==> src/rtl/boot_pkg.sv <==
// Shared types and constants for the instruction-memory boot loader.
// The CSUM state exists only when BOOT_CHECKSUM_EN is defined.
package boot_pkg;

`ifdef BOOT_CHECKSUM_EN
  typedef enum logic [2:0] {
    ST_IDLE,
    ST_LEN,
    ST_DATA,
    ST_CSUM,
    ST_RELEASE,
    ST_ERR
  } boot_state_e;
`else
  typedef enum logic [2:0] {
    ST_IDLE,
    ST_LEN,
    ST_DATA,
    ST_RELEASE,
    ST_ERR
  } boot_state_e;
`endif

  localparam int LEN_BYTES  = 4;
  localparam int WORD_BYTES = 4;

  localparam logic [7:0] CSUM_INIT = 8'h00;

endpackage

==> src/rtl/boot_word_assembler.sv <==
// Collects four bytes, least-significant first, into one 32-bit word.
// Used for both the length field and the data words of a boot image.
module boot_word_assembler
  import boot_pkg::*;
(
  input  logic        clk,
  input  logic        rst,
  input  logic        clear,
  input  logic        byte_valid,
  input  logic [7:0]  byte_data,
  output logic        word_valid,
  output logic [31:0] word
);

  logic [1:0]  idx_q, idx_d;
  logic [31:0] shift_q, shift_d;

  // New bytes enter at the top so the first byte ends up in bits [7:0].
  always_comb begin
    idx_d   = idx_q;
    shift_d = shift_q;
    if (clear) begin
      idx_d   = '0;
      shift_d = '0;
    end else if (byte_valid) begin
      idx_d   = idx_q + 2'd1;
      shift_d = {byte_data, shift_q[31:8]};
    end
  end

  always_ff @(posedge clk or posedge rst) begin
    if (rst) begin
      idx_q   <= '0;
      shift_q <= '0;
    end else begin
      idx_q   <= idx_d;
      shift_q <= shift_d;
    end
  end

  assign word_valid = byte_valid & ~clear & (idx_q == 2'(WORD_BYTES - 1));
  assign word       = {byte_data, shift_q[31:8]};

endmodule

==> src/rtl/imem_boot_loader.sv <==
// Reloads instruction memory from a UART byte stream while holding the core.
// Define BOOT_CHECKSUM_EN to require a trailing XOR checksum byte.
module imem_boot_loader
  import boot_pkg::*;
#(
  parameter int ADDR_W         = 10,
  parameter int MAX_WORDS      = 1024,
  parameter int TIMEOUT_CYCLES = 5_000_000
) (
  input  logic              clk,
  input  logic              rst,
  input  logic              flash,
  input  logic              byte_valid,
  input  logic [7:0]        byte_data,
  output logic              imem_we,
  output logic [ADDR_W-1:0] imem_addr,
  output logic [31:0]       imem_wdata,
  output logic              cpu_hold,
  output logic              cpu_restart,
  output logic              done,
  output logic              error
);

  localparam int CNT_W = ADDR_W + 1;
  localparam int TMO_W = $clog2(TIMEOUT_CYCLES + 1);

`ifdef BOOT_CHECKSUM_EN
  localparam boot_state_e ST_FINISH = ST_CSUM;
`else
  localparam boot_state_e ST_FINISH = ST_RELEASE;
`endif

  boot_state_e       state_q, state_d;
  logic              flash_q, flash_d;
  logic [CNT_W-1:0]  len_q, len_d;
  logic [CNT_W-1:0]  word_cnt_q, word_cnt_d;
  logic [TMO_W-1:0]  tmo_q, tmo_d;
  logic              we_q, we_d;
  logic [ADDR_W-1:0] addr_q, addr_d;
  logic [31:0]       wdata_q, wdata_d;
`ifdef BOOT_CHECKSUM_EN
  logic [7:0]        csum_q, csum_d;
`endif

  logic        rise;
  logic        active;
  logic        data_open;
  logic        tmo_expire;
  logic        asm_clear;
  logic        asm_valid;
  logic [31:0] asm_word;

  assign rise      = flash & ~flash_q;
  assign data_open = (state_q == ST_DATA) && (word_cnt_q < len_q);
`ifdef BOOT_CHECKSUM_EN
  assign active = (state_q == ST_LEN) || (state_q == ST_DATA) || (state_q == ST_CSUM);
`else
  assign active = (state_q == ST_LEN) || (state_q == ST_DATA);
`endif
  assign tmo_expire = active & ~byte_valid & (tmo_q == TMO_W'(TIMEOUT_CYCLES - 1));

  // The assembler only sees bytes that belong to the length field or an unfinished word.
  assign asm_clear = rise | ~((state_q == ST_LEN) | data_open);

  boot_word_assembler u_asm (
    .clk        (clk),
    .rst        (rst),
    .clear      (asm_clear),
    .byte_valid (byte_valid),
    .byte_data  (byte_data),
    .word_valid (asm_valid),
    .word       (asm_word)
  );

  always_comb begin
    state_d    = state_q;
    flash_d    = flash;
    len_d      = len_q;
    word_cnt_d = word_cnt_q;
    tmo_d      = (byte_valid || !active) ? '0 : tmo_q + TMO_W'(1);
    we_d       = 1'b0;
    addr_d     = addr_q;
    wdata_d    = wdata_q;
`ifdef BOOT_CHECKSUM_EN
    csum_d     = csum_q;
`endif

    if (rise) begin
      state_d    = ST_LEN;
      len_d      = '0;
      word_cnt_d = '0;
      tmo_d      = '0;
      addr_d     = '0;
`ifdef BOOT_CHECKSUM_EN
      csum_d     = CSUM_INIT;
`endif
    end else begin
      case (state_q)
        ST_LEN: begin
          if (tmo_expire) begin
            state_d = ST_ERR;
          end else if (asm_valid) begin
            if (asm_word == 32'd0) begin
              state_d = ST_FINISH;
            end else if (asm_word > 32'(MAX_WORDS)) begin
              state_d = ST_ERR;
            end else begin
              len_d   = CNT_W'(asm_word);
              state_d = ST_DATA;
            end
          end
        end
        // The last write is still in flight here, so leave DATA one cycle after it.
        ST_DATA: begin
          if (word_cnt_q == len_q) begin
            state_d = ST_FINISH;
          end else if (tmo_expire) begin
            state_d = ST_ERR;
          end else begin
`ifdef BOOT_CHECKSUM_EN
            if (byte_valid) begin
              csum_d = csum_q ^ byte_data;
            end
`endif
            if (asm_valid) begin
              we_d       = 1'b1;
              addr_d     = word_cnt_q[ADDR_W-1:0];
              wdata_d    = asm_word;
              word_cnt_d = word_cnt_q + CNT_W'(1);
            end
          end
        end
`ifdef BOOT_CHECKSUM_EN
        ST_CSUM: begin
          if (tmo_expire) begin
            state_d = ST_ERR;
          end else if (byte_valid) begin
            state_d = (byte_data == csum_q) ? ST_RELEASE : ST_ERR;
          end
        end
`endif
        ST_RELEASE: state_d = ST_IDLE;
        default: ;
      endcase
    end
  end

  always_ff @(posedge clk or posedge rst) begin
    if (rst) begin
      state_q    <= ST_IDLE;
      flash_q    <= 1'b0;
      len_q      <= '0;
      word_cnt_q <= '0;
      tmo_q      <= '0;
      we_q       <= 1'b0;
      addr_q     <= '0;
      wdata_q    <= '0;
`ifdef BOOT_CHECKSUM_EN
      csum_q     <= CSUM_INIT;
`endif
    end else begin
      state_q    <= state_d;
      flash_q    <= flash_d;
      len_q      <= len_d;
      word_cnt_q <= word_cnt_d;
      tmo_q      <= tmo_d;
      we_q       <= we_d;
      addr_q     <= addr_d;
      wdata_q    <= wdata_d;
`ifdef BOOT_CHECKSUM_EN
      csum_q     <= csum_d;
`endif
    end
  end

  assign imem_we     = we_q;
  assign imem_addr   = addr_q;
  assign imem_wdata  = wdata_q;
  assign cpu_hold    = (state_q != ST_IDLE);
  assign cpu_restart = (state_q == ST_RELEASE);
  assign done        = (state_q == ST_RELEASE);
  assign error       = (state_q == ST_ERR);

endmodule

==> config.mk <==
export PLATFORM = ihp-sg13g2
export DESIGN_NAME = imem_boot_loader
export DESIGN_NICKNAME = d
export VERILOG_FILES = /design/src/rtl/boot_pkg.sv /design/src/rtl/boot_word_assembler.sv /design/src/rtl/imem_boot_loader.sv
export SDC_FILE = /design/constraint.sdc
export NUM_CORES = 1
export LEC_CHECK = 0
export ABC_AREA = 1
export BUFFER_PORTS_ARGS = -buffer_cell sg13g2_buf_2
export CAP_MARGIN = 20
export CORE_MARGIN = 25
export CORE_UTILIZATION = 25
export CTS_CLUSTER_DIAMETER = 150
export DETAILED_ROUTE_END_ITERATION = 10
export GPL_ROUTABILITY_DRIVEN = 0
export SYNTH_ARGS = -nofsm -noshare
export SYNTH_HDL_FRONTEND = slang
export SYNTH_SLANG_ARGS = --single-unit
export TNS_END_PERCENT = 50
==> constraint.sdc <==
create_clock -name clk -period 3.5 [get_ports clk]
set_clock_uncertainty 0.1 [all_clocks]
set_input_delay 0.35 -clock clk [delete_from_list [all_inputs] [get_ports clk]]
set_output_delay 0.35 -clock clk [all_outputs]
set_load 0.01 [all_outputs]
Word level (Yosys, flattened, before mapping)
Index checks and enable logic that the tools add are counted.
{"block": "totals", "latchBits": 0, "reg_bits": 126, "mem_bits_rw": 0, "rom_bits": 0, "mem_count": 0, "word_cells": 92, "inputBits": 12}
{"block": "op_classes", "n_reduce_logical": 15, "n_shift": 0, "eq_ne": 13, "n_lt_le_gt_ge": 2, "addsub": 3, "multipliers": 0, "bitwise_logic": 14, "n_mux": 35, "n_div": 0}
{"op": "2-to-1 mux 11 bit", "n": 11}
{"op": "2-to-1 mux 32 bit", "n": 2}
{"op": "2-to-1 mux 10 bit", "n": 5}
{"op": "2-to-1 mux 23 bit", "n": 2}
{"op": "> comparator 32 x 11 -> 1 bit, second input constant", "n": 1}
{"op": "logical NOT 32 bit", "n": 1}
{"op": "adder 23 x 1 -> 23 bit, second input constant", "n": 1}
{"op": "== test 23 bit, second input constant", "n": 1}
{"op": "2-to-1 mux 3 bit", "n": 7}
{"op": "adder 11 x 1 -> 11 bit, second input constant", "n": 1}
{"op": "== test 11 bit", "n": 1}
{"op": "< comparator 11 bit", "n": 1}
{"op": "AND reduction 5 bit", "n": 2}
{"op": "one-hot mux 3 bit (3 select lines)", "n": 1}
{"op": "inequality test 2 bit, second input constant", "n": 4}
{"op": "nonzero test 2 bit", "n": 4}
{"op": "NOT 1 bit", "n": 7}
{"op": "== test 3 x 2 -> 1 bit, second input constant", "n": 2}
{"op": "AND 1 bit", "n": 5}
{"op": "2-to-1 mux 1 bit", "n": 5}
{"op": "2-to-1 mux 2 bit", "n": 2}
{"op": "inequality test 4 x 3 -> 1 bit, second input constant", "n": 1}
{"op": "inequality test 4 bit, second input constant", "n": 1}
{"op": "AND reduction 4 bit", "n": 1}
{"op": "other kinds (11)", "n": 13}

Depth between registers and ports, before layout
Gate-level depths: netlist of run 1.
{"block": "logic_depth", "word_depth": 13, "ltp_mapped": 22}

Modules after synthesis
A second synthesis of run 1 with hierarchy kept.
{"block": "unflattened", "hier_cells": 601, "hier_area_um2": 9844.8}
{"mod": "imem_boot_loader", "seq_area_each_um2": 4507.0, "area_each_um2": 7803.6, "cells_each": 477, "n_inst": 1}
{"mod": "boot_word_assembler", "seq_area_each_um2": 1273.7, "area_each_um2": 2041.2, "cells_each": 124, "n_inst": 1}

Worst setup path before layout of run 1
OpenSTA, ideal clock, no wires.
{"block": "synth_path", "kind": "flip-flop to flip-flop", "from": "register tmo_q[0]", "to": "register tmo_q[22]", "synth_period_minus_slack_ns": 1.679, "path_slack_ns": 1.821, "stages_incl_launch_ff": 12, "t_arrival_ns": 1.453, "n_path_buf": 0, "cell_sequence": "dfrbpq_1 -> nand2_2 -> nor3_2 -> nand4_1 -> nor3_2 -> nand4_1 -> nor3_2 -> nand4_1 -> nor3_2 -> nand2_1 -> nand2_1 -> a21oi_1"}
{"block": "synth_between", "elab_chain_len": 3}
{"element": "start: declaration", "line": "imem_boot_loader.sv:37", "source": "logic [TMO_W-1:0] tmo_q, tmo_d;"}
{"element": "start signal: assignment", "line": "imem_boot_loader.sv:166", "source": "tmo_q <= tmo_d;"}
{"element": "adder 23 x 1 -> 23 bit", "line": "imem_boot_loader.sv:80", "source": "tmo_d = (byte_valid || !active) ? '0 : tmo_q + TMO_W'(1);"}
{"element": "2-to-1 mux 23 bit", "line": "imem_boot_loader.sv:80"}
{"element": "2-to-1 mux 23 bit", "line": "imem_boot_loader.sv:88", "source": "if (rise) begin"}
{"element": "named net tmo_d[22]", "line": "imem_boot_loader.sv:37"}
The timed path passes the listed nets, and every way through them passes these cells.
A chain may end at the register's enable or synchronous reset.

Worst setup path after layout of run 1
{"block": "layout_path", "from": "register word_cnt_q[2]", "to": "register wdata_q[29], in the netlist imem_wdata[29]"}
{"block": "layout_between", "elab_chain_len": 9, "elab_cells_between_ends": 11}
{"element": "start: declaration", "line": "imem_boot_loader.sv:36", "source": "logic [CNT_W-1:0] word_cnt_q, word_cnt_d;"}
{"element": "start signal: assignment", "line": "imem_boot_loader.sv:165", "source": "word_cnt_q <= word_cnt_d;"}
{"element": "< comparator 11 bit", "line": "imem_boot_loader.sv:54", "source": "assign data_open = (state_q == ST_DATA) && (word_cnt_q < len_q);"}
{"element": "logical AND 1 bit", "line": "imem_boot_loader.sv:54"}
{"element": "bitwise OR 1 bit", "line": "imem_boot_loader.sv:63", "source": "assign asm_clear = rise | ~((state_q == ST_LEN) | data_open);"}
{"element": "NOT 1 bit", "line": "imem_boot_loader.sv:63"}
{"element": "bitwise OR 1 bit", "line": "imem_boot_loader.sv:63"}
{"element": "NOT 1 bit", "line": "boot_word_assembler.sv:41", "source": "assign word_valid = byte_valid & ~clear & (idx_q == 2'(WORD_BYTES - 1));"}
{"element": "AND 1 bit (2 in a row)", "line": "boot_word_assembler.sv:41"}
{"element": "AND reduction 5 bit (no line) *"}
{"element": "end signal: assignment", "line": "imem_boot_loader.sv:169", "source": "wdata_q <= wdata_d;"}
{"element": "end: declaration", "line": "imem_boot_loader.sv:40", "source": "logic [31:0] wdata_q, wdata_d;"}
Mark *: on every way between the ends. The rest lies on a longest branch, timed or not.

==> flow_metrics.py, run 1 <==
metrics = {
    "synthesis": {
        "syn-num-nets": 606,
        "ys_seq_elements": 118,
        "ys_seq_area_frac": 0.603,
        "syn_avg_cell_area_um2": 16.2,
        "synth_cell_types": 23,
        "syn_area_um2": 9590,
        "netlist_instances": 594,
        "yosys_warnings": 1,
    },
    "sta": {
        "tns_ns": 0,
        "finalCritPeriodShare": 0.631,
        "period_needed_ns": 2.21,
        "clock.fmax_mhz": 452,
        "finalSetupViolations": 0,
        "worst_slack_ns": 1.29,
        "rsz0062_at_grt": "no",
        "drv_fanout": 1,
        "slew_viol_final": 0,
        "hold_violations": 0,
        "max_slew_margin": 0.769,
        "tightest_slew_ns": 0.579,
    },
    "route": {
        "first_pass_iters": 4,
        "wirelength_mm": 18.2,
        "routed_via_density": 5.74,
        "wire_per_inst_um": 24.7,
        "final_antenna_net_count": 0,
        "via_count": 4224,
        "route.detailed.drc": 0,
        "drt_iter0_markers": 182,
    },
    "clock_tree": {
        "clockRootBuffer": "buf_8",
        "ctsResizeCount": 0,
        "clockBufferDepth": 3,
        "numCtsBuffers": 49,
        "clk_pin_slew_ns": 0.02,
        "insertion_delay_ns": 0.36,
        "htreeDepth": 5,
        "cts_tree": "done",
        "clock_sinks": 118,
    },
    "floorplan": {
        "dieArea_um2": 60500,
        "core-area_um2": 37700,
        "start_util": 0.255,
        "tapCellCount": 0,
        "ios": 59,
        "die_h_um": 246,
        "die_w_um": 246,
        "num_rows": 51,
    },
    "critical_path": {
        "arrival_ns": 2.34,
        "critPathKind": "flip-flop to flip-flop",
        "cpMostUsedCell": "nand2_1",
        "worstPathMaxFanout": 8,
        "cp_slowest_cell": "nand2_1",
        "startpoint": "word_cnt_q[2]",
        "startpoint_type": "flip-flop",
        "path_cells": "inv_1, nor2_1, nor2_1, nand2_1, nand2_1, nand2_1, nand2_1, nand2_1, nand2_1, nand2_1, nand2_1, nand2_1, nand2_1, nand3_1, inv_1, nand2_1, buf_1, buf_1, buf_1, buf_1, o21ai_1",
        "rr_startpoint": "word_cnt_q[2]",
        "cp-end-kind": "flip-flop",
        "cpPeakStageDelay_ns": 0.19,
        "reg2reg_depth": 21,
        "required_ns": 3.63,
    },
    "finish": {
        "final-seq-area_um2": 5780,
        "drive_gt1_frac": 0.152,
        "num_antenna_cells": 0,
        "final_common_cell": "nand2_1",
        "layout_common_cells": "nand2_1, dfrbpq_1, inv_1, o21ai_1, buf_2",
        "syn2layout_area_growth_pct": 23.7,
        "multiInputGateArea_um2": 3170,
        "stdcell_count": 736,
        "fillCellCount": 2476,
        "finalNetCount": 740,
    },
    "run_status": {
        "violations": "fanout limit",
        "status": "complete, but fails checks",
    },
    "placement": {
        "hpwl_mm": 13.8,
        "portBuffers": 58,
        "placed_cells": 676,
        "pre_cts_ws_ns": 1.24,
    },
    "min_path": {
        "worst_hold_path.num_cells": 3,
        "min_from": "byte_data[0]",
        "worst_hold_path_type": "input port to flip-flop",
    },
    "global_routing": {
        "grt_remaining_overflow": 0,
        "grt_pass1_vias": 4459,
        "grt_pass1_wl_mm": 28.9,
        "grt_max_degree": 17,
        "antenna_found_initial": 0,
        "grt_util_all_layers": 0.0403,
    },
    "power": {
        "power_leakage_nw": 1680,
        "vdd_drop_max_mv": 2.73,
        "pwr_density_cell_nw_per_um2": 337,
    },
    "flow_run": {
        "cap_violations": 0,
    },
}
## worst max-delay path, delay by kind of cell (launching register included)
kind | cells | cell delay (ns)
compound gates | 1 | 0.10
buf+inv | 6 | 0.80
simple gates | 14 | 0.91
flops | 1 | 0.17
## where the power goes
part | switching (W) | internal, W
Clock | 0.000530 | 0.00136
Combinational | 0.000138 | 0.0000559
Sequential | 0.0000208 | 0.00189
Total | 0.000690 | 0.00330
## path summary, 6_finish.rpt
kind	to	slack, ns
setup reg to reg	imem_wdata[29]	1.29
min in group asynchronous	len_q[9]	0.24
setup / recovery	imem_wdata[29]	1.29
hold reg to reg	tmo_q[0]	0.17
max in group asynchronous	imem_wdata[6]	2.16
hold / removal	imem_wdata[24]	0.11
## per-stage QoR
stage          instance area, µm²  power [W]   util  hold WS, ns
2_1_floorplan                9590    0.00206      -        0.158
3_3_place_gp                10300    0.00212  0.273        0.169
3_5_place_dp                10300    0.00212  0.273        0.172
4_1_cts                     11900    0.00401  0.315       0.0892
5_1_grt                     11900    0.00411  0.315        0.104
6_report                    11900    0.00400  0.315        0.108
## sequential cells by signal, summed over array words and instances (netlist names)
signal and count:
imem_wdata 32, len_q 11, imem_addr 10, imem_we 1
word_cnt_q 11, tmo_q 23, u_asm.idx_q 2, state_q 3
u_asm.shift_q 24, flash_q 1
## synth_stat cells
cell        n  area (µm²)
nand3b_1    2        25.4
a21o_1      4        50.8
dfrbpq_1  118        5780
and2_1      1        9.07
buf_1      17         123
nor3_2      4        65.3
nand2b_1    1        9.07
a22oi_1     4        43.4
nor3_1     31         281
nand2_2     1        10.9
and3_1      2        25.4
inv_1      92         501
nand4_1    12         131
nand3_1    16         145
a21oi_1    17         154
o21ai_1    85         771
buf_2       2        18.1
nand2_1   120         871
nor4_1      8        87.1
xnor2_1     1        14.5
mux2_1      6         109
nor2_1     47         341
nor2b_1     3        27.2
## layout make-up
class	instances	area share
clock buffers	49	0.127
multi-input cells	365	0.267
clock inverters	10	0.00459
inverters	92	0.0422
flip-flops and latches	118	0.487
repair buffers	102	0.0720
## per-layer routing
metal	global-route usage	wire length [µm]
Metal2	0.0987	9960
Metal3	0.0659	8060
Metal4	0	174
Metal5	0	0
## kinds of logic (layout without fill, tap and decap cells)
kind of cell	count (synthesis)	count (layout)	share of synthesized area
AND/OR/NAND/NOR	248	248	0.211
AO/OA/AOI/OAI	110	110	0.106
XOR/XNOR	1	1	0.00151
multiplexers	6	6	0.0113
buffers and inverters	111	253	0.0669
flip-flops	118	118	0.603
## what timing repair did
action / 4_1_cts / 5_1_grt
hold buffers: 1 / 0
setup buffers: 0 / 0
endpoints found under the hold margin: 1 / 0
Note: power is estimated with default switching activity, not from simulation.
==> inputs of run 2 (changes only) <==
==> constraint.sdc (replaced) <==
create_clock -name clk -period 2.05 [get_ports clk]
set_clock_uncertainty 0.1 [all_clocks]
set_input_delay 0.205 -clock clk [delete_from_list [all_inputs] [get_ports clk]]
set_output_delay 0.205 -clock clk [all_outputs]
set_load 0.01 [all_outputs]
==> run 2 against run 1 <==
Net effect: the flow still finishes with violations (fanout limit); register-to-register slack lost 1.1 ns; maximum frequency grew 18%; final cell count increased by 2.7%; total power increased by 71%; critical endpoint is now imem_wdata[4]; highest routed layer unchanged.
==> flow_metrics.py, run 2 (same netlist as run 1, synthesis figures left out) <==
metrics = {
    "run_status": {
        "status": "complete, but fails checks",
        "violations": "fanout limit",
    },
    "power": {
        "clockPowerShare": 0.472,
        "p_switching_w": 0.00118,
        "p_sw_frac": 0.173,
        "intPower_w": 0.00565,
        "power_leakage_nw": 1670,
        "vdd_drop_max_mv": 30.2,
        "power_frac_seq": 0.477,
        "pwr_density_cell_nw_per_um2": 564,
        "pwr-share-comb": 0.051,
    },
    "sta": {
        "tns_ns": 0,
        "slew_viol_final": 0,
        "hold_violations": 0,
        "finalCritPeriodShare": 0.914,
        "drv_fanout": 1,
        "clock.fmax_mhz": 534,
        "worst_slack_ns": 0.176,
        "period_needed_ns": 1.87,
        "tightest_slew_ns": 0.245,
        "whs_ns": 0.0145,
        "rsz0062_at_grt": "yes",
        "finalSetupViolations": 0,
        "max_slew_margin": 0.902,
    },
    "critical_path": {
        "required_ns": 2.20,
        "startpoint_type": "flip-flop",
        "arrival_ns": 2.03,
        "critPathKind": "flip-flop to flip-flop",
        "cp-end-kind": "flip-flop",
        "worstPathMaxFanout": 7,
    },
    "global_routing": {
        "grt_pass1_wl_mm": 29.5,
        "grt_remaining_overflow": 0,
        "antenna_found_initial": 0,
        "grt_pass1_vias": 4503,
        "grt_max_degree": 17,
        "grt_util_all_layers": 0.0417,
    },
    "finish": {
        "stdcell_count": 756,
        "num_antenna_cells": 0,
        "largest_reg_flops": 32,
        "syn2layout_area_growth_pct": 26.5,
        "finalNetCount": 760,
        "layout_common_cells": "nand2_1, dfrbpq_1, inv_1, o21ai_1, buf_2",
        "drive_gt1_frac": 0.165,
        "final_common_cell": "nand2_1",
    },
    "route": {
        "first_pass_iters": 7,
        "wirelength_mm": 18.6,
        "drt_iter0_markers": 179,
        "wire_per_inst_um": 24.6,
        "final_antenna_net_count": 0,
        "wl_metal4_um": 180,
        "routed_via_density": 5.83,
        "route.detailed.drc": 0,
        "wl_metal3_mm": 8.19,
        "via_count": 4404,
        "wl_metal2_mm": 10.2,
    },
    "flow_run": {
        "cap_violations": 0,
    },
    "floorplan": {
        "die_h_um": 246,
        "core-area_um2": 37700,
        "dieArea_um2": 60500,
        "start_util": 0.255,
        "die_w_um": 246,
        "tapCellCount": 0,
        "ios": 59,
        "num_rows": 51,
    },
    "placement": {
        "hpwl_mm": 13.9,
        "pre_cts_ws_ns": 0.165,
        "placed_cells": 686,
        "portBuffers": 58,
    },
    "clock_tree": {
        "clock_sinks": 118,
        "clockRootBuffer": "buf_8",
        "htreeDepth": 5,
        "cts_tree": "done",
        "insertion_delay_ns": 0.37,
        "clk_pin_slew_ns": 0.02,
        "clockBufferDepth": 3,
        "numCtsBuffers": 49,
    },
    "min_path": {
        "worst_hold_path_type": "input port to asynchronous set/reset pin",
    },
}
## run 2: cell types whose count changed in the layout (fill, tap and decap cells not counted), sizes merged
cell and change:
dlygate4sd3 +9, buf +11
## run 2: through the flow
step	instance area (µm²)	util	total power [W]
2_1_floorplan	9600	-	0.00350
3_3_place_gp	10400	0.275	0.00362
3_5_place_dp	10400	0.275	0.00362
4_1_cts	12100	0.321	0.00687
5_1_grt	12100	0.322	0.00705
6_report	12100	0.322	0.00684
## run 2: metal layers
layer   vias up  GRT usage  share of wire
Metal4        0   0.000282         0.0097
Metal3       43     0.0673           0.44
Metal5        -          0              0
Metal2     2014      0.103           0.55
Metal1     2347          -              -
## run 2: power by group through the flow
stage	clock, W	sequential (W)	combinational [W]
final	0.00323	0.00326	0.000351
after global routing	0.00339	0.00327	0.000397
after CTS	0.00325	0.00326	0.000352
after detailed placement	0	0.00329	0.000336
after global placement	0	0.00328	0.000331
after floorplan	0	0.00328	0.000223
## run 2: final timing paths
path | startpoint | end | slack [ns] | cells after the start
setup / recovery | word_cnt_q[1] | imem_wdata[4] | 0.18 | 20
hold / removal | rst | u_asm.shift_q[25] | 0.01 | 2
setup reg to reg | word_cnt_q[1] | imem_wdata[4] | 0.18 | 20
hold reg to reg | tmo_q[0] | tmo_q[0] | 0.18 | 1
max in group asynchronous | rst | imem_wdata[3] | 1.19 | 5
min in group clk | tmo_q[0] | tmo_q[0] | 0.18 | 1
## run 2: area by class of cell
type	count	area, µm²
repair buffers	122	1100
flip-flops and latches	118	5780
fillers	2466	25500
inverters	92	504
clock buffers	49	1500
multi-input cells	365	3190
clock inverters	10	54.4
## run 2: critical path, stage by stage, from the launching register on
cell	delay (ns)
dfrbpq_1	0.18
inv_1	0.09
nand2_1	0.08
nand2_1	0.06
nand2_1	0.05
nand2_1	0.04
nand2_1	0.05
nand2_1	0.04
nand2_1	0.04
nand2_1	0.04
nand2_1	0.05
nand2_1	0.04
nand2_1	0.07
nand2_1	0.04
nand3_1	0.13
inv_1	0.07
nand2_1	0.09
buf_2	0.14
buf_2	0.12
buf_2	0.11
mux2_1	0.13
## run 2: what timing repair did
item                                    CTS  global route
setup buffers                             0             1
endpoints found under the setup margin    0            54
resized for setup                         0             8
hold buffers                             10             0
endpoints found under the hold margin    18             0
==> inputs of run 3 (changes only) <==
--- a/config.mk
+++ b/config.mk
@@ -13,6 +13,7 @@
 export CTS_CLUSTER_DIAMETER = 150
 export DETAILED_ROUTE_END_ITERATION = 10
 export GPL_ROUTABILITY_DRIVEN = 0
+export REMOVE_ABC_BUFFERS = 1
 export SYNTH_ARGS = -nofsm -noshare
 export SYNTH_HDL_FRONTEND = slang
 export SYNTH_SLANG_ARGS = --single-unit
==> run 3 against run 2 <==
Net effect: the flow still finishes with violations (fanout limit); worst hold slack gained 0.062 ns; routed wire length increased by 0.80%; utilization grew 0.10 points; die area is the same; critical endpoint is now len_q[7]; worst setup slack improved by 0.015 ns; sequential power is essentially flat; first-iteration DRC count down 25%.
==> flow_metrics.py, run 3 (same netlist as run 1, synthesis figures left out) <==
metrics = {
    "run_status": {
        "status": "complete, but fails checks",
        "violations": "fanout limit",
    },
    "sta": {
        "tightest_slew_ns": 0.249,
        "clock.fmax_mhz": 538,
        "worst_slack_ns": 0.192,
        "drv_fanout": 1,
        "max_slew_margin": 0.901,
        "rsz0062_at_grt": "yes",
        "finalCritPeriodShare": 0.906,
        "slew_viol_final": 0,
        "finalSetupViolations": 0,
        "hold_violations": 0,
        "period_needed_ns": 1.86,
    },
    "flow_run": {
        "cap_violations": 0,
    },
    "power": {
        "p_switching_w": 0.00119,
        "pwr_density_cell_nw_per_um2": 563,
        "clockPowerShare": 0.472,
        "finalPower_w": 0.00685,
        "power_leakage_nw": 1670,
        "power_frac_seq": 0.476,
        "intPower_w": 0.00566,
        "p_sw_frac": 0.174,
        "pwr-share-comb": 0.052,
        "vdd_drop_max_mv": 15.8,
    },
    "clock_tree": {
        "htreeDepth": 5,
        "numCtsBuffers": 49,
        "postCtsSetupBuffers": 0,
        "clock_sinks": 118,
        "cts_tree": "done",
        "clk_pin_slew_ns": 0.02,
        "clockRootBuffer": "buf_8",
        "insertion_delay_ns": 0.37,
        "clockBufferDepth": 3,
    },
    "finish": {
        "multiInputGateArea_um2": 3180,
        "stdcell_count": 759,
        "drive_gt1_frac": 0.171,
        "utilization": 0.323,
        "fillCellCount": 2454,
        "syn2layout_area_growth_pct": 26.9,
        "finalNetCount": 763,
        "final_common_cell": "nand2_1",
        "largest_reg_flops": 32,
        "layout_common_cells": "nand2_1, dfrbpq_1, inv_1, o21ai_1, buf_2",
        "design_area_um2": 12200,
        "num_antenna_cells": 0,
        "final-seq-area_um2": 5780,
    },
    "route": {
        "wirelength_mm": 18.7,
        "wl_metal3_mm": 8.53,
        "final_antenna_net_count": 0,
        "routed_via_density": 5.73,
        "route.detailed.drc": 0,
        "wire_per_inst_um": 24.7,
        "via_count": 4350,
        "routed.top_layer": "Metal4",
        "first_pass_iters": 4,
        "drt_iter0_markers": 135,
        "wl_metal2_mm": 9.95,
        "wl_metal4_um": 257,
    },
    "global_routing": {
        "grt_pass1_wl_mm": 29.8,
        "grt_util_all_layers": 0.0419,
        "grt_max_degree": 17,
        "antenna_found_initial": 0,
        "grt_pass1_vias": 4647,
        "grt_remaining_overflow": 0,
    },
    "floorplan": {
        "num_rows": 51,
        "die_h_um": 246,
        "die_w_um": 246,
        "core-area_um2": 37700,
        "start_util": 0.255,
        "tapCellCount": 0,
        "ios": 59,
        "dieArea_um2": 60500,
    },
    "placement": {
        "hpwl_mm": 14.3,
        "portBuffers": 58,
        "dpl-instance-area_um2": 10400,
        "pre_cts_ws_ns": 0.211,
        "placed_cells": 690,
    },
    "critical_path": {
        "required_ns": 2.18,
        "arrival_ns": 1.99,
        "rr_startpoint": "word_cnt_q[5]",
        "startpoint_type": "input port",
        "worstPathMaxFanout": 7,
        "startpoint": "byte_data[4]",
        "critPathKind": "input port to flip-flop",
        "cp-end-kind": "flip-flop",
    },
    "min_path": {
        "worst_hold_path_type": "input port to asynchronous set/reset pin",
    },
}
## run 3: changes by cell type in the layout (fill, tap and decap cells not counted), sizes merged
| cell | before | now |
|---|---|---|
| buf | 161 | 164 |
## run 3: layer usage
metal / GRT usage / vias to the layer above
Metal5: 0 / -
Metal4: 0 / 0
Metal3: 0.0711 / 43
Metal2: 0.0995 / 1952
Metal1: - / 2355
## run 3: worst max-delay path, cell delays in order
cell and delay (ns):
dlygate4sd3_1 0.37, buf_2 0.08, inv_1 0.08, nand4_1 0.15, nor4_1 0.19, inv_1 0.10
nor3_1 0.22, nor3_1 0.10, nand2_1 0.12, nand2_1 0.11, buf_1 0.17, o21ai_1 0.12
## run 3: cell type report
class,instances,area share
sequential,118,0.475
multi-input combinational,365,0.261
clock buffer,49,0.124
timing repair buffer,125,0.0944
inverter,92,0.0411
clock inverter,10,0.00447
## run 3: metrics by stage
step,hold slack (ns),setup TNS (ns)
after CTS,0.0688,0
final,0.0763,0
after global placement,0.172,0
after global routing,0.0916,-0.0218
after detailed placement,0.174,0
after floorplan,0.137,-86.50
## run 3: power groups by stage
| stage | clock, W | sequential, W | combinational, W |
|---|---|---|---|
| 2_1_floorplan | 0 | 0.00329 | 0.000212 |
| 3_3_place_gp | 0 | 0.00329 | 0.000344 |
| 3_5_place_dp | 0 | 0.00329 | 0.000349 |
| 4_1_cts | 0.00326 | 0.00326 | 0.000363 |
| 5_1_grt | 0.00339 | 0.00327 | 0.000411 |
| 6_report | 0.00323 | 0.00326 | 0.000359 |
## run 3: path summary, 6_finish.rpt
path	to	cells after the start	slack [ns]
max in group asynchronous	imem_wdata[3]	5	1.18
min reg2reg	tmo_q[0]	1	0.18
max	len_q[7]	12	0.19
min in group clk	tmo_q[0]	1	0.18
min	tmo_q[16]	2	0.08
max reg2reg	imem_wdata[0]	20	0.19
## run 3: timing repair
action                                  CTS  global route
resized for setup                         0             8
hold buffers                             10             0
endpoints found under the setup margin    0            40
endpoints found under the hold margin    17             0
